File: src/rtl/hazard_dest_tracker_pkg.sv
// Shared pipeline types: register address, per-stage destination info and the bubble constant.
package riscv_pipe_pkg;

  typedef logic [4:0] reg_addr_t;

  typedef struct packed {
    logic      write;
    reg_addr_t addr;
    logic      mem;
  } dest_info_t;

  localparam reg_addr_t  REG_ZERO    = 5'd0;
  localparam dest_info_t DEST_BUBBLE = '0;

endpackage

File: src/rtl/hazard_dest_tracker_if.sv
// Decode-side handshake, per-stage destination outputs and statistics of the destination tracker.
interface hazard_dest_tracker_if
  import riscv_pipe_pkg::*;
#(
  parameter int CNT_W = 16
) ();

  logic             id_valid;
  logic             id_write;
  reg_addr_t        id_rd;
  logic             id_mem;
  logic             skip_instr;
  logic             flush;
  logic             id_accept;
  logic             stall_id;
  logic             prev1_write;
  logic             prev2_write;
  logic             prev3_write;
  reg_addr_t        prev1_write_addr;
  reg_addr_t        prev2_write_addr;
  reg_addr_t        prev3_write_addr;
  logic             prev1_mem;
  logic             prev2_mem;
  logic             prev3_mem;
  logic [CNT_W-1:0] stall_cycles;
  logic [CNT_W-1:0] flush_cycles;

  modport master (
    output id_valid, id_write, id_rd, id_mem, skip_instr, flush,
    input  id_accept, stall_id,
    input  prev1_write, prev2_write, prev3_write,
    input  prev1_write_addr, prev2_write_addr, prev3_write_addr,
    input  prev1_mem, prev2_mem, prev3_mem,
    input  stall_cycles, flush_cycles
  );

  modport slave (
    input  id_valid, id_write, id_rd, id_mem, skip_instr, flush,
    output id_accept, stall_id,
    output prev1_write, prev2_write, prev3_write,
    output prev1_write_addr, prev2_write_addr, prev3_write_addr,
    output prev1_mem, prev2_mem, prev3_mem,
    output stall_cycles, flush_cycles
  );

endinterface

File: src/rtl/hazard_dest_tracker_stage.sv
// One pipeline stage of destination info; registered, 1-cycle latency, never stalls.
module dest_stage_reg
  import riscv_pipe_pkg::*;
(
  input  logic       clk,
  input  logic       rst_n,
  input  dest_info_t d,
  output dest_info_t q
);

  always_ff @(posedge clk or negedge rst_n) begin
    if (!rst_n) begin
      q <= DEST_BUBBLE;
    end else begin
      q <= d;
    end
  end

endmodule

File: src/rtl/hazard_dest_tracker.sv
// Tracks EX/MEM/WB destinations for forwarding; accept/stall are combinational, stages shift every cycle.
// Statistics counters are built only when HAZARD_DEST_TRACKER_STATS_EN is defined, otherwise tied to 0.
module hazard_dest_tracker
  import riscv_pipe_pkg::*;
#(
  parameter int CNT_W = 16
) (
  input logic                 clk,
  input logic                 rst_n,
  hazard_dest_tracker_if.slave bus
);

  logic       accept;
  logic       stall;
  dest_info_t s1_d;
  dest_info_t s1_q;
  dest_info_t s2_q;
  dest_info_t s3_q;

  // Flush wins over the load-use hazard: a squashed instruction never stalls.
  assign accept = bus.id_valid && !bus.skip_instr && !bus.flush;
  assign stall  = bus.id_valid &&  bus.skip_instr && !bus.flush;

  assign bus.id_accept = accept;
  assign bus.stall_id  = stall;

  always_comb begin
    s1_d = DEST_BUBBLE;
    if (accept) begin
      s1_d.write = bus.id_write && (bus.id_rd != REG_ZERO);
      s1_d.addr  = bus.id_rd;
      s1_d.mem   = bus.id_mem && s1_d.write;
    end
  end

  dest_stage_reg u_stage1 (.clk(clk), .rst_n(rst_n), .d(s1_d), .q(s1_q));
  dest_stage_reg u_stage2 (.clk(clk), .rst_n(rst_n), .d(s1_q), .q(s2_q));
  dest_stage_reg u_stage3 (.clk(clk), .rst_n(rst_n), .d(s2_q), .q(s3_q));

  assign bus.prev1_write      = s1_q.write;
  assign bus.prev1_write_addr = s1_q.addr;
  assign bus.prev1_mem        = s1_q.mem;
  assign bus.prev2_write      = s2_q.write;
  assign bus.prev2_write_addr = s2_q.addr;
  assign bus.prev2_mem        = s2_q.mem;
  assign bus.prev3_write      = s3_q.write;
  assign bus.prev3_write_addr = s3_q.addr;
  assign bus.prev3_mem        = s3_q.mem;

`ifdef HAZARD_DEST_TRACKER_STATS_EN
  logic [CNT_W-1:0] stall_cnt;
  logic [CNT_W-1:0] flush_cnt;

  always_ff @(posedge clk or negedge rst_n) begin
    if (!rst_n) begin
      stall_cnt <= '0;
      flush_cnt <= '0;
    end else begin
      if (stall && (stall_cnt != '1)) begin
        stall_cnt <= stall_cnt + CNT_W'(1);
      end
      if (bus.id_valid && bus.flush && (flush_cnt != '1)) begin
        flush_cnt <= flush_cnt + CNT_W'(1);
      end
    end
  end

  assign bus.stall_cycles = stall_cnt;
  assign bus.flush_cycles = flush_cnt;
`else
  assign bus.stall_cycles = '0;
  assign bus.flush_cycles = '0;
`endif

endmodule

File: src/flat_wrapper.sv
// flat-port wrapper written by rule: the top's interface ports become plain ports
module hazard_dest_tracker_flat import riscv_pipe_pkg::*;
#(
  parameter int CNT_W = 16
)
  (clk, rst_n, bus_id_valid, bus_id_write, bus_id_rd, bus_id_mem, bus_skip_instr, bus_flush, bus_id_accept, bus_stall_id, bus_prev1_write, bus_prev2_write, bus_prev3_write, bus_prev1_write_addr, bus_prev2_write_addr, bus_prev3_write_addr, bus_prev1_mem, bus_prev2_mem, bus_prev3_mem, bus_stall_cycles, bus_flush_cycles);
  hazard_dest_tracker_if #(.CNT_W(CNT_W)) bus_i ();
  input logic clk;
  input logic rst_n;
  input wire logic [$bits(bus_i.id_valid)-1:0] bus_id_valid;
  input wire logic [$bits(bus_i.id_write)-1:0] bus_id_write;
  input wire logic [$bits(bus_i.id_rd)-1:0] bus_id_rd;
  input wire logic [$bits(bus_i.id_mem)-1:0] bus_id_mem;
  input wire logic [$bits(bus_i.skip_instr)-1:0] bus_skip_instr;
  input wire logic [$bits(bus_i.flush)-1:0] bus_flush;
  output wire logic [$bits(bus_i.id_accept)-1:0] bus_id_accept;
  output wire logic [$bits(bus_i.stall_id)-1:0] bus_stall_id;
  output wire logic [$bits(bus_i.prev1_write)-1:0] bus_prev1_write;
  output wire logic [$bits(bus_i.prev2_write)-1:0] bus_prev2_write;
  output wire logic [$bits(bus_i.prev3_write)-1:0] bus_prev3_write;
  output wire logic [$bits(bus_i.prev1_write_addr)-1:0] bus_prev1_write_addr;
  output wire logic [$bits(bus_i.prev2_write_addr)-1:0] bus_prev2_write_addr;
  output wire logic [$bits(bus_i.prev3_write_addr)-1:0] bus_prev3_write_addr;
  output wire logic [$bits(bus_i.prev1_mem)-1:0] bus_prev1_mem;
  output wire logic [$bits(bus_i.prev2_mem)-1:0] bus_prev2_mem;
  output wire logic [$bits(bus_i.prev3_mem)-1:0] bus_prev3_mem;
  output wire logic [$bits(bus_i.stall_cycles)-1:0] bus_stall_cycles;
  output wire logic [$bits(bus_i.flush_cycles)-1:0] bus_flush_cycles;
  assign bus_i.id_valid = bus_id_valid;
  assign bus_i.id_write = bus_id_write;
  assign bus_i.id_rd = bus_id_rd;
  assign bus_i.id_mem = bus_id_mem;
  assign bus_i.skip_instr = bus_skip_instr;
  assign bus_i.flush = bus_flush;
  assign bus_id_accept = bus_i.id_accept;
  assign bus_stall_id = bus_i.stall_id;
  assign bus_prev1_write = bus_i.prev1_write;
  assign bus_prev2_write = bus_i.prev2_write;
  assign bus_prev3_write = bus_i.prev3_write;
  assign bus_prev1_write_addr = bus_i.prev1_write_addr;
  assign bus_prev2_write_addr = bus_i.prev2_write_addr;
  assign bus_prev3_write_addr = bus_i.prev3_write_addr;
  assign bus_prev1_mem = bus_i.prev1_mem;
  assign bus_prev2_mem = bus_i.prev2_mem;
  assign bus_prev3_mem = bus_i.prev3_mem;
  assign bus_stall_cycles = bus_i.stall_cycles;
  assign bus_flush_cycles = bus_i.flush_cycles;
  hazard_dest_tracker #(.CNT_W(CNT_W)) u_core (.clk(clk), .rst_n(rst_n), .bus(bus_i));
endmodule
File: config.mk
export PLATFORM = asap7
export DESIGN_NAME = hazard_dest_tracker_flat
export DESIGN_NICKNAME = d
export VERILOG_FILES = /design/src/rtl/hazard_dest_tracker_pkg.sv /design/src/rtl/hazard_dest_tracker_if.sv /design/src/rtl/hazard_dest_tracker_stage.sv /design/src/rtl/hazard_dest_tracker.sv /design/src/flat_wrapper.sv
export SDC_FILE = /design/constraint.sdc
export NUM_CORES = 1
export LEC_CHECK = 0
export BUFFER_PORTS_ARGS = -buffer_cell BUFx2_ASAP7_75t_R
export CAP_MARGIN = 40
export CORE_UTILIZATION = 38
export CORNER = TC
export DETAILED_ROUTE_END_ITERATION = 6
export PLACE_DENSITY_LB_ADDON = 0.2
export SYNTH_ARGS = -nofsm -noshare
export SYNTH_HDL_FRONTEND = slang
export SYNTH_SLANG_ARGS = --single-unit
File: constraint.sdc
# times in ps, capacitances in fF
create_clock -name clk -period 120 [get_ports clk]
set_input_delay 24 -clock clk [delete_from_list [all_inputs] [get_ports clk]]
set_output_delay 24 -clock clk [all_outputs]
set_load 0.5 [all_outputs]
* Word-level counts from Yosys, hierarchy flattened
Index checks and enable logic that the tools add are counted.
** Storage, ports and cells
- Output and inout bits :: 55
- Register bits after elaboration :: 21
- Input bits :: 12
- Word-level logic and storage cells :: 19
** Cells by class
- Reductions and logical operators :: 9
- Muxes and demuxes :: 1
** Operator list (count)
- 7-bit 2-to-1 mux :: 1
- 1-bit logical AND :: 6
- 5-bit nonzero test :: 1
- 1-bit zero test :: 2

* Longest topological paths before layout
Gate-level depths: netlist (run 1).
- Depth in word-level cells :: 4
- Depth in mapped cells :: 4
- Depth with buffers taken out :: 3

* Modules after synthesis
A second synthesis (run 1) with hierarchy kept.
** Second synthesis, totals
- Cells, all modules :: 91
- Area total of the unflattened synthesis :: 13.443 um^2
** Modules (own cells, without submodules)
- dest_stage_reg :: times used 3, cells each 15, seq. area each 2.654 um^2, area an instance 3.208 um^2
- hazard_dest_tracker :: times used 1, cells each 46, seq. area each 0.000 um^2, area an instance 3.820 um^2

* Worst setup path after synthesis (run 1)
Ideal clock, no wire load.
- Kind :: input to register
- Start point :: input bus_flush
- End point :: register u_core.u_stage1.q[0] (netlist bit)
- Library setup time :: 21.7 ps
- Setup slack :: -8.9 ps
- Buffers on the path :: 1
- Data required time :: 98.3 ps
- Arrival :: 107.2 ps
- Stages :: 4
- Path through :: INVx2 AND3x4 BUFx12f AND4x2
** RTL lines
- from (decl) :: line flat_wrapper.sv:15 : input wire logic [$bits(bus_i.flush)-1:0] bus_flush;
- to (signal assigned) :: line hazard_dest_tracker_stage.sv:13 : q <= DEST_BUBBLE;
- to (signal assigned) :: line hazard_dest_tracker_stage.sv:15 : q <= d;
- to (decl) :: line hazard_dest_tracker_stage.sv:8 : output dest_info_t q

* Worst setup path in the final report (run 1)
- Start point :: register u_core.u_stage2.q[1] (netlist bit)
- End point :: output bus_prev2_write_addr[0]
** RTL lines
- from (decl) :: line hazard_dest_tracker_stage.sv:8
- from (signal assigned) :: line hazard_dest_tracker_stage.sv:13
- from (signal assigned) :: line hazard_dest_tracker_stage.sv:15
- to (decl) :: line flat_wrapper.sv:22 : output wire logic [$bits(bus_i.prev2_write_addr)-1:0] bus_prev2_write_addr;
No word-level cell between the ends.

==> results of run 1 <==
==> metal layers <==
layer / part of all wire (%) / global-route usage [%]
M3: 45 / 8.46
M7: 0 / 0
M2: 25 / 6.45
M4: 16 / 3.43
M6: 0 / 0
M5: 14 / 4.07
==> power by group <==
| group | switching, uW | internal [uW] |
|---|---|---|
| clock | 57.9 | 34.1 |
| combinational | 23.7 | 21.3 |
| sequential | 1.35 | 125 |
==> sequential cells by signal (all words and copies together) (netlist names) <==
signal,flops
u_core.u_stage1.q,7
u_core.u_stage2.q,7
u_core.u_stage3.q,7
==> worst reg2reg max path: cells and delay by family (launching register included) <==
family                 cells  stage delay (ps)
DFF                        1               60
buffers and inverters      3               48
==> stage by stage <==
stage,cells,TNS [ps]
final,204,-878
after global routing,204,-1018
after CTS,201,-913
after detailed placement,183,-92.2
after global placement,183,-87.6
after floorplan,140,-1.99
==> cell families (layout without fill, tap and decap cells) <==
family | count (synthesis) | after routing
buf+inv | 56 | 78
flops | 21 | 21
simple gates | 10 | 10
other cells | 2 | 53
==> Yosys cell counts (all sizes together) <==
cell type  number
BUF            33
INV            23
DFFASRHQN      21
AND2            5
AND3            3
AND4            1
OR5             1
TIEHI           1
TIELO           1
==> area by class of cell <==
class	count	area, um^2	share of cell area [%]
Clock buffer	4	0.292	1.61
Inverter	23	1.12	6.19
Multi-Input combinational cell	10	1.05	5.79
Sequential cell	21	7.96	43.9
Tap cell	42	1.22	6.76
Tie cell	53	2.32	12.8
Timing Repair Buffer	51	4.16	22.9
==> worst min-delay path by stage <==
stage	depth (start not counted)	start	end	slack [ps]
after floorplan	0	rst_n	u_core.u_stage1.q[0]	3
after global placement	1	rst_n	u_core.u_stage3.q[1]	40
after detailed placement	1	rst_n	u_core.u_stage3.q[5]	41
after CTS	3	bus_id_write	u_core.u_stage1.q[6]	4
after global routing	3	bus_id_mem	u_core.u_stage1.q[0]	4
final	3	bus_id_write	u_core.u_stage1.q[6]	6
==> what timing repair did <==
item / in CTS / in global routing
gates cloned: 0 / 0
setup buffers: 5 / 3
setup endpoints to repair: 23 / 21
pin swaps: 1 / 0
resized for setup: 22 / 0
endpoints found under the hold margin: 28 / 0
hold buffers: 9 / 0
==> results_tabular.tex, run 1 <==
\begin{tabular}{lr}
\hline
Metric & Value \\
\hline
\multicolumn{2}{l}{\textbf{Yosys}} \\
\quad Post-synthesis share of cell area spent on full adders, half adders and majority gates & 0\% \\
\quad Netlist Area Pre-Place & 12.7 um\^{}2 \\
\quad Fraction of synthesized cell area taken by the top area cell type & 62.6\% \\
\quad Count of state elements after synthesis & 21 \\
\quad Area share of xor/xnor cells in the synthesized design & 0\% \\
\quad Mean area per synthesized cell & 0.143 um\^{}2 \\
\quad Compound-cell area share of the yosys netlist & 0\% \\
\quad Dominant cell type by area after synthesis & DFFASRHQNx1 \\
\quad Distinct cell type count of the synthesized netlist & 12 \\
\quad Yosys warns & 1 \\
\quad Cells after Synth & 89 \\
\quad Simple logic cell fraction of the synthesized area & 8.26\% \\
\quad Combinational family with the most area after synthesis & buffers and inverters \\
\quad Dominant cells by area after synthesis & DFFASRHQNx1 (63\%), BUFx2 (18\%), INVx1 (7.6\%) \\
\quad Sequential area share after synthesis & 62.6\% \\
\multicolumn{2}{l}{\textbf{Power}} \\
\quad Pwr dens & 14600 nW/um\^{}2 \\
\quad IR Drop Worst-Case VDD & 0.00846 V \\
\quad Cell leakage power & 0.0125 uW \\
\quad Overall power of the completed layout & 264 uW \\
\multicolumn{2}{l}{\textbf{Worst setup path}} \\
\quad Data arrival, critical path & 141 ps \\
\quad Max FO, Critical Path & 2 \\
\quad Slowest stage cell, crit path & DFFASRHQNx1 \\
\quad Startpoint of the most critical register-to-register path & u\_core.u\_stage2.q[5] \\
\quad Critical Path Source Type & flip-flop \\
\quad CP cell instances & INVx1 > BUFx3 \\
\quad Classification of the worst setup path & flip-flop to output port \\
\quad Category of the worst setup path capture point & output port \\
\quad Critical path startpoint & u\_core.u\_stage2.q[1] \\
\quad Top Family by Delay on Critical Path & flip-flops \\
\quad Endpoint of the worst-slack reg-to-reg timing path & u\_core.u\_stage3.q[5] \\
\quad Last element of the critical path & bus\_prev2\_write\_addr[0] \\
\quad Worst endpoint required time & 96 ps \\
\quad Worst path max stage delay & 61 ps \\
\quad R2R depth & 3 \\
\quad Buffering stage count on the worst path with inverters included & 2 \\
\quad Setup slack of the worst register-to-register path & -0.6 ps \\
\quad Levels on crit path & 2 \\
\multicolumn{2}{l}{\textbf{Placed design}} \\
\quad Half-perimeter wire length after detailed placement & 173 um \\
\quad Port Buffers & 34 \\
\quad Final Wtd Congestion & 0.494 \\
\quad Post-Place Cell Area & 16.2 um\^{}2 \\
\quad Placement-stage worst setup slack & -23.1 ps \\
\multicolumn{2}{l}{\textbf{Outcome}} \\
\quad Outcome & complete, but fails checks \\
\quad Failing checks & setup timing \\
\multicolumn{2}{l}{\textbf{Cells and area}} \\
\quad Core utilization of the finished layout & 55.8\% \\
\quad Net count of the finished layout & 175 \\
\quad Cell area after layout & 18.1 um\^{}2 \\
\quad Most frequent cells in the layout & TIELOx1 (32), BUFx3 (30), BUFx2 (25) \\
\quad Area added between synthesis and finish & 42.5\% \\
\quad Count of filler cells inserted in the layout & 185 \\
\quad Leading cell type in the layout, fill and taps excluded & TIELOx1 \\
\quad Number of antenna repair diodes & 0 \\
\quad Ratio of cells with drive above 1 in the final layout & 39.5\% \\
\multicolumn{2}{l}{\textbf{Timing}} \\
\quad Setup repair after global routing missed its margin & yes \\
\quad Final-layout worst hold slack & 5.67 ps \\
\quad Measured slew at the worst slew-check pin & 87.6 ps \\
\quad Number of hold violations in the final report & 0 \\
\quad Maximum achievable frequency & 6060 MHz \\
\quad Count of final setup violators & 22 \\
\quad Crit share post-route & 137\% \\
\quad Clock skew & 3.38 ps \\
\quad Worst setup slack after layout & -44.9 ps \\
\quad Worst slew margin relative to its limit & 72.6\% \\
\quad Number of pins exceeding their max-slew limit in the final report & 0 \\
\quad Clock period minus final worst setup slack & 165 ps \\
\multicolumn{2}{l}{\textbf{Global routing}} \\
\quad Maximum number of pins on one net before global-route repair & 22 \\
\quad Global router's overall resource usage & 4.45\% \\
\quad Remaining global-route overflow & 0 \\
\quad Wire length of the first global-routing pass & 330 um \\
\quad Number of global-route vias before repair & 811 \\
\multicolumn{2}{l}{\textbf{Worst hold path}} \\
\quad Hold WC Path Type & primary input to flip-flop \\
\multicolumn{2}{l}{\textbf{CTS}} \\
\quad CTS tree & done \\
\quad Clock Path Buffers & 2 \\
\quad Number of buffers created by CTS & 3 \\
\quad CTS Root Cell & BUFx2 \\
\quad Clock slew seen by the registers of the worst setup and hold paths & 33 ps \\
\quad CTS sink count & 21 \\
\quad Source-to-sink clock delay at the later pin of the worst-skew pair & 46 ps \\
\quad Maximum level of the CTS H-tree & 1 \\
\multicolumn{2}{l}{\textbf{Routing}} \\
\quad Total routed wirelength & 211 um \\
\quad Vias & 793 \\
\quad Sum of M4 wire segment lengths after detailed routing & 33 um \\
\quad M3 wirelength from detailed routing & 94 um \\
\quad Drc violations & 0 \\
\quad Number of search-and-repair iterations in the first detailed-routing pass & 2 \\
\quad WL/cell & 1.03 um \\
\quad Via density per instance & 3.89 \\
\quad Number of violations reported at the end of detailed-routing iteration 0 & 12 \\
\quad Total routed wire length on the M2 layer & 52 um \\
\quad Antenna viol nets, final & 0 \\
\multicolumn{2}{l}{\textbf{Floorplanning}} \\
\quad Ports & 67 \\
\quad Initial cell density of the core & 39.2\% \\
\quad Full die area & 60.6 um\^{}2 \\
\quad Die outline height & 7.78 um \\
\quad Width of the die & 7.78 um \\
\quad Area of the core & 32.5 um\^{}2 \\
\quad Number of placement rows & 21 \\
\multicolumn{2}{l}{\textbf{Job}} \\
\quad Max-cap viol count & 0 \\
\hline
\end{tabular}
Note: power is estimated with default switching activity, not from simulation.
==> inputs of run 2 (changes only) <==
--- a/config.mk
+++ b/config.mk
@@ -5,9 +5,10 @@
 export SDC_FILE = /design/constraint.sdc
 export NUM_CORES = 1
 export LEC_CHECK = 0
+export ABC_AREA = 1
 export BUFFER_PORTS_ARGS = -buffer_cell BUFx2_ASAP7_75t_R
 export CAP_MARGIN = 40
-export CORE_UTILIZATION = 38
+export CORE_UTILIZATION = 39
 export CORNER = TC
 export DETAILED_ROUTE_END_ITERATION = 6
 export PLACE_DENSITY_LB_ADDON = 0.2
==> results_tabular.tex, run 2 <==
\begin{tabular}{lr}
\hline
Metric & Value \\
\hline
\multicolumn{2}{l}{\textbf{Floorplanning}} \\
\quad Area of the core & 32.8 um\^{}2 \\
\quad Width of the die & 7.84 um \\
\quad Ports & 67 \\
\quad Initial cell density of the core & 40.5\% \\
\quad Full die area & 61.4 um\^{}2 \\
\quad Number of placement rows & 21 \\
\quad Die outline height & 7.84 um \\
\multicolumn{2}{l}{\textbf{Global routing}} \\
\quad Remaining global-route overflow & 0 \\
\quad Global router's overall resource usage & 4.57\% \\
\quad Number of global-route vias before repair & 891 \\
\quad Maximum number of pins on one net before global-route repair & 20 \\
\quad Wire length of the first global-routing pass & 357 um \\
\multicolumn{2}{l}{\textbf{Yosys}} \\
\quad Dominant cells by area after synthesis & DFFASRHQNx1 (60\%), BUFx2 (18\%), INVx1 (7.9\%) \\
\quad Count of state elements after synthesis & 21 \\
\quad Sequential area share after synthesis & 59.9\% \\
\quad Most common cell in the netlist & BUFx2 \\
\quad Cells after Synth & 96 \\
\quad Yosys warns & 1 \\
\quad Dominant cell type by area after synthesis & DFFASRHQNx1 \\
\quad Most used standard cells in the synthesized netlist & BUFx2 (32), INVx1 (24), DFFASRHQNx1 (21), AND3x1 (7), NOR2x1 (3) \\
\quad Fraction of synthesized cell area taken by the top area cell type & 59.9\% \\
\quad Commonest register cell after synthesis & DFFASRHQNx1 \\
\quad Proportion of register bits with asynchronous set or reset after synthesis & 100\% \\
\quad Mean area per synthesized cell & 0.138 um\^{}2 \\
\quad Netlist Area Pre-Place & 13.3 um\^{}2 \\
\quad Distinct cell type count of the synthesized netlist & 14 \\
\multicolumn{2}{l}{\textbf{Timing}} \\
\quad Clock period minus final worst setup slack & 163 ps \\
\quad Count of final setup violators & 21 \\
\quad Clock skew & 3.30 ps \\
\quad Number of hold violations in the final report & 0 \\
\quad Maximum achievable frequency & 6130 MHz \\
\quad Setup repair after global routing missed its margin & yes \\
\quad Measured slew at the worst slew-check pin & 79.0 ps \\
\quad Worst slew margin relative to its limit & 75.3\% \\
\quad Final-layout worst hold slack & 6.54 ps \\
\quad Number of pins exceeding their max-slew limit in the final report & 0 \\
\quad Worst setup slack after layout & -43.0 ps \\
\quad Crit share post-route & 136\% \\
\multicolumn{2}{l}{\textbf{Power}} \\
\quad Net switching component of the power & 86.5 uW \\
\quad Portion of total power attributed to combinational logic & 19.2\% \\
\quad Pwr dens & 14100 nW/um\^{}2 \\
\quad Proportion of power drawn by flip-flops and latches & 47.1\% \\
\quad Cell-internal power & 183 uW \\
\quad Proportion of power drawn by the clock network & 33.7\% \\
\quad Cell leakage power & 0.0129 uW \\
\quad Net Sw Frac & 32.1\% \\
\quad Overall power of the completed layout & 269 uW \\
\quad IR Drop Worst-Case VDD & 0.0116 V \\
\multicolumn{2}{l}{\textbf{Cells and area}} \\
\quad Cell area after layout & 19.0 um\^{}2 \\
\quad Ratio of cells with drive above 1 in the final layout & 36.6\% \\
\quad Number of antenna repair diodes & 0 \\
\quad Net count of the finished layout & 185 \\
\quad Top flop regs & u\_core.u\_stage1.q x7, u\_core.u\_stage2.q x7, u\_core.u\_stage3.q x7 \\
\quad Number of standard cells in the final layout excluding fillers & 214 \\
\quad Area added between synthesis and finish & 43.4\% \\
\quad Count of filler cells inserted in the layout & 201 \\
\quad Most frequent cells in the layout & TIELOx1 (32), BUFx3 (32), BUFx2 (25) \\
\multicolumn{2}{l}{\textbf{Worst setup path}} \\
\quad Startpoint of the most critical register-to-register path & u\_core.u\_stage2.q[2] \\
\quad Endpoint of the worst-slack reg-to-reg timing path & u\_core.u\_stage3.q[2] \\
\quad Max FO, Critical Path & 2 \\
\quad R2R depth & 3 \\
\quad Classification of the worst setup path & flip-flop to output port \\
\quad Setup slack of the worst register-to-register path & 0.3 ps \\
\quad Worst endpoint required time & 96 ps \\
\quad Category of the worst setup path capture point & output port \\
\quad Data arrival, critical path & 139 ps \\
\quad Critical Path Source Type & flip-flop \\
\multicolumn{2}{l}{\textbf{Routing}} \\
\quad Drc violations & 0 \\
\quad Number of violations reported at the end of detailed-routing iteration 0 & 35 \\
\quad Total routed wirelength & 219 um \\
\quad Antenna viol nets, final & 0 \\
\quad Via density per instance & 3.95 \\
\quad Number of search-and-repair iterations in the first detailed-routing pass & 2 \\
\quad Sum of M4 wire segment lengths after detailed routing & 27 um \\
\quad M3 wirelength from detailed routing & 101 um \\
\quad WL/cell & 1.02 um \\
\quad Total routed wire length on the M2 layer & 62 um \\
\quad Vias & 845 \\
\multicolumn{2}{l}{\textbf{Worst hold path}} \\
\quad Hold WC Path Type & primary input to flip-flop \\
\quad Hold\_sp & bus\_flush \\
\quad Hold-critical path depth & 3 \\
\quad Hold worst-path end & u\_core.u\_stage1.q[3] \\
\multicolumn{2}{l}{\textbf{Placed design}} \\
\quad Post-Place Cell Area & 16.9 um\^{}2 \\
\quad Half-perimeter wire length after detailed placement & 181 um \\
\quad Placement-stage worst setup slack & -7.23 ps \\
\quad Total instance count after detailed placement & 191 \\
\quad Port Buffers & 34 \\
\quad Final Wtd Congestion & 0.514 \\
\multicolumn{2}{l}{\textbf{CTS}} \\
\quad CTS tree & done \\
\quad Clock slew seen by the registers of the worst setup and hold paths & 33 ps \\
\quad CTS sink count & 21 \\
\quad Number of buffers created by CTS & 3 \\
\quad CTS Root Cell & BUFx2 \\
\quad Clock Path Buffers & 2 \\
\quad Source-to-sink clock delay at the later pin of the worst-skew pair & 44 ps \\
\quad Maximum level of the CTS H-tree & 1 \\
\multicolumn{2}{l}{\textbf{Outcome}} \\
\quad Failing checks & setup timing \\
\quad Outcome & complete, but fails checks \\
\multicolumn{2}{l}{\textbf{Job}} \\
\quad Max-cap viol count & 0 \\
\hline
\end{tabular}
run 2: changes by cell type after synthesis, sizes merged:
cell | before | now
AND2 | 5 | 0
AND3 | 3 | 7
AND4 | 1 | 0
BUF | 33 | 32
INV | 23 | 26
NAND2 | 0 | 1
NAND3 | 0 | 1
NOR2 | 0 | 4
NOR3 | 0 | 1
OR2 | 0 | 1
OR5 | 1 | 0
run 2: worst max-delay path by stage:
| stage | start | end | cells after the start | slack (ps) |
|---|---|---|---|---|
| final | u_core.u_stage1.q[0] | bus_prev1_mem | 2 | -43 |
| after CTS | u_core.u_stage1.q[1] | bus_prev1_write_addr[0] | 2 | -45 |
| after global placement | bus_skip_instr | bus_id_accept | 4 | -6 |
| after global routing | u_core.u_stage2.q[5] | bus_prev2_write_addr[4] | 2 | -52 |
| after detailed placement | bus_skip_instr | bus_id_accept | 4 | -7 |
| after floorplan | bus_id_rd[3] | u_core.u_stage1.q[0] | 4 | 21 |
run 2: final cells by class:
cell class                 instances  area, um^2  area share [%]
tie                               53        2.32            12.2
tap                               42        1.22            6.43
inverter                          26        1.27            6.66
sequential                        21        7.96            41.8
clock buffer                       4       0.292            1.53
timing repair buffer              53        4.33            22.7
multi-input combinational         15        1.65            8.65
run 2: timing repair:
action	CTS	global route
resized for setup	24	0
hold endpoints to repair	27	1
hold buffers	9	1
setup buffers	8	5
endpoints found under the setup margin	23	22
run 2: cells by family after synthesis:
kind of cell	share of synthesized area, %
simple gates	12.4
other cells	0.659
buf+inv	27.0
flops	59.9
run 2: per-layer routing:
metal	track usage [%]	vias up	part of all wire (%)
M6	0	0	0
M5	3.53	0	13
M3	9.47	69	46
M2	6.91	408	28
M1	-	334	-
M7	0	-	0
M4	2.78	34	12
run 2: stage by stage:
step | setup TNS (ps) | utilization, %
floorplan | 0 | -
global placement | -20.0 | 51.5
detailed placement | -30.4 | 51.5
CTS | -918 | 57.6
global route | -1016 | 58.1
finish | -855 | 58.1
run 2: power groups by stage:
stage	clock, uW	sequential, uW	combinational, uW
2_1_floorplan	0	131	36.2
3_3_place_gp	0	131	38.9
3_5_place_dp	0	131	39.4
4_1_cts	93.5	127	50.1
5_1_grt	99.4	127	55.7
6_report	90.8	127	51.7
run 2: worst max-delay path, stage by stage (launching register included):
cell	delay (ps)
DFFASRHQNx1	61
INVx1	15
BUFx3	19
==> inputs of run 3 (changes only) <==
--- a/config.mk
+++ b/config.mk
@@ -5,10 +5,10 @@
 export SDC_FILE = /design/constraint.sdc
 export NUM_CORES = 1
 export LEC_CHECK = 0
-export ABC_AREA = 1
 export BUFFER_PORTS_ARGS = -buffer_cell BUFx2_ASAP7_75t_R
 export CAP_MARGIN = 40
-export CORE_UTILIZATION = 39
+export CORE_ASPECT_RATIO = 2
+export CORE_UTILIZATION = 38
 export CORNER = TC
 export DETAILED_ROUTE_END_ITERATION = 6
 export PLACE_DENSITY_LB_ADDON = 0.2
==> results_tabular.tex, run 3 (synthesis gave the netlist of run 1 again) <==
\begin{tabular}{lr}
\hline
Metric & Value \\
\hline
\multicolumn{2}{l}{\textbf{Power}} \\
\quad Pwr dens & 14100 nW/um\^{}2 \\
\quad Cell leakage power & 0.0126 uW \\
\quad IR Drop Worst-Case VDD & 0.00439 V \\
\quad Net Sw Frac & 31.4\% \\
\quad Proportion of power drawn by the clock network & 34.7\% \\
\quad Cell-internal power & 181 uW \\
\quad Net switching component of the power & 82.8 uW \\
\quad Proportion of power drawn by flip-flops and latches & 48.1\% \\
\quad Overall power of the completed layout & 264 uW \\
\quad Portion of total power attributed to combinational logic & 17.2\% \\
\multicolumn{2}{l}{\textbf{CTS}} \\
\quad Clock slew seen by the registers of the worst setup and hold paths & 33 ps \\
\quad CTS tree & done \\
\quad Source-to-sink clock delay at the later pin of the worst-skew pair & 45 ps \\
\quad CTS sink count & 21 \\
\quad Maximum level of the CTS H-tree & 1 \\
\quad Number of buffers created by CTS & 3 \\
\quad Clock Path Buffers & 2 \\
\quad CTS Root Cell & BUFx2 \\
\multicolumn{2}{l}{\textbf{Global routing}} \\
\quad Wire length of the first global-routing pass & 298 um \\
\quad Remaining global-route overflow & 0 \\
\quad Maximum number of pins on one net before global-route repair & 19 \\
\quad Global router's overall resource usage & 3.88\% \\
\quad Number of global-route vias before repair & 783 \\
\multicolumn{2}{l}{\textbf{Worst setup path}} \\
\quad R2R depth & 3 \\
\quad Critical Path Source Type & flip-flop \\
\quad Classification of the worst setup path & flip-flop to output port \\
\quad Worst endpoint required time & 96 ps \\
\quad Category of the worst setup path capture point & output port \\
\quad Data arrival, critical path & 141 ps \\
\quad Max FO, Critical Path & 2 \\
\multicolumn{2}{l}{\textbf{Timing}} \\
\quad Clock period minus final worst setup slack & 165 ps \\
\quad Crit share post-route & 138\% \\
\quad Measured slew at the worst slew-check pin & 74.4 ps \\
\quad Number of pins exceeding their max-slew limit in the final report & 0 \\
\quad Worst setup slack after layout & -45.0 ps \\
\quad Setup repair after global routing missed its margin & yes \\
\quad Maximum achievable frequency & 6060 MHz \\
\quad Fin Setup TNS & -873 ps \\
\quad Count of final setup violators & 23 \\
\quad Clock skew & 3.54 ps \\
\quad Number of hold violations in the final report & 0 \\
\quad Worst slew margin relative to its limit & 76.7\% \\
\multicolumn{2}{l}{\textbf{Placed design}} \\
\quad Final Wtd Congestion & 0.581 \\
\quad Port Buffers & 34 \\
\quad Half-perimeter wire length after detailed placement & 176 um \\
\quad Placement-stage worst setup slack & -24.4 ps \\
\multicolumn{2}{l}{\textbf{Floorplanning}} \\
\quad Initial cell density of the core & 38.8\% \\
\quad Width of the die & 6.09 um \\
\quad Die outline height & 10.2 um \\
\quad Area of the core & 32.8 um\^{}2 \\
\quad Ports & 67 \\
\quad Full die area & 62.0 um\^{}2 \\
\quad Number of placement rows & 30 \\
\multicolumn{2}{l}{\textbf{Routing}} \\
\quad Number of violations reported at the end of detailed-routing iteration 0 & 8 \\
\quad M3 wirelength from detailed routing & 97 um \\
\quad Via density per instance & 3.71 \\
\quad Sum of M4 wire segment lengths after detailed routing & 30 um \\
\quad Antenna viol nets, final & 0 \\
\quad Total routed wirelength & 212 um \\
\quad WL/cell & 0.951 um \\
\quad Drc violations & 0 \\
\quad Number of search-and-repair iterations in the first detailed-routing pass & 3 \\
\quad Vias & 827 \\
\quad Total routed wire length on the M2 layer & 48 um \\
\multicolumn{2}{l}{\textbf{Cells and area}} \\
\quad Core utilization of the finished layout & 57.1\% \\
\quad Ratio of cells with drive above 1 in the final layout & 39.9\% \\
\quad Area added between synthesis and finish & 47.2\% \\
\quad Top flop regs & u\_core.u\_stage1.q x7, u\_core.u\_stage2.q x7, u\_core.u\_stage3.q x7 \\
\quad Most frequent cells in the layout & TIELOx1 (32), BUFx3 (30), BUFx2 (26) \\
\quad Leading cell type in the layout, fill and taps excluded & TIELOx1 \\
\quad Net count of the finished layout & 176 \\
\quad Area of the multi-input gates & 1.05 um\^{}2 \\
\quad Number of antenna repair diodes & 0 \\
\quad Count of filler cells inserted in the layout & 212 \\
\quad Total area of sequential cells & 7.96 um\^{}2 \\
\multicolumn{2}{l}{\textbf{Outcome}} \\
\quad Outcome & complete, but fails checks \\
\quad Failing checks & setup timing \\
\multicolumn{2}{l}{\textbf{Worst hold path}} \\
\quad Hold WC Path Type & primary input to flip-flop \\
\quad Hold-critical path depth & 3 \\
\multicolumn{2}{l}{\textbf{Job}} \\
\quad Max-cap viol count & 0 \\
\hline
\end{tabular}
run 3: changes by cell type in the layout (fill, tap and decap cells not counted), sizes merged:
cell and change:
NAND2 -1, NOR3 -1, BUF -1, NAND3 -1, AND2 +5, OR2 -1
AND4 +1, AND3 -4, NOR2 -4, INV -3, OR5 +1
run 3: what timing repair did:
action / CTS / global route
resized for setup: 22 / 0
setup buffers: 5 / 3
pin swaps: 1 / 0
endpoints found under the setup margin: 23 / 21
hold buffers: 10 / 0
endpoints found under the hold margin: 28 / 0
run 3: layer usage:
layer	vias to the layer above	track usage [%]	part of all wire, %
M1	311	-	-
M2	390	4.79	23
M3	81	7.51	46
M4	45	3.06	14
M5	0	3.97	17
M6	0	0	0
M7	-	0	0
run 3: power by group through the flow:
stage / combinational [uW] / clock [uW] / sequential [uW]
after floorplan: 34.2 / 0 / 131
final: 45.5 / 91.6 / 127
after detailed placement: 34.1 / 0 / 131
after CTS: 43.7 / 93.5 / 127
after global placement: 33.8 / 0 / 131
after global routing: 48.7 / 98.3 / 127
run 3: area by class of cell:
type	instances	area share [%]
Timing Repair Buffer	52	22.6
Sequential cell	21	42.5
Tap cell	60	9.35
Tie cell	53	12.4
Multi-Input combinational cell	10	5.61
Inverter	23	6.00
Clock buffer	4	1.56
run 3: critical path, stage by stage, from the launching register on:
cell         delay, ps
DFFASRHQNx1         62
INVx1               15
BUFx3               18
run 3: final timing paths:
path / from / to / slack, ps
max: u_core.u_stage1.q[0] / bus_prev1_mem / -45
max in group asynchronous: rst_n / u_core.u_stage2.q[5] / 49
min: bus_id_write / u_core.u_stage1.q[6] / 6
max reg2reg: u_core.u_stage2.q[0] / u_core.u_stage3.q[0] / -0.2
min reg2reg: u_core.u_stage1.q[3] / u_core.u_stage2.q[3] / 44
min in group asynchronous: rst_n / u_core.u_stage3.q[4] / 11
run 3: stage by stage:
stage / instance area (um^2) / instances / hold slack, ps
after floorplan: 15.0 / 140 / 2.84
after CTS: 18.5 / 220 / 4.35
after detailed placement: 16.7 / 201 / 40.2
after global placement: 16.7 / 201 / 40.1
after global routing: 18.7 / 223 / 3.59
final: 18.7 / 223 / 5.51
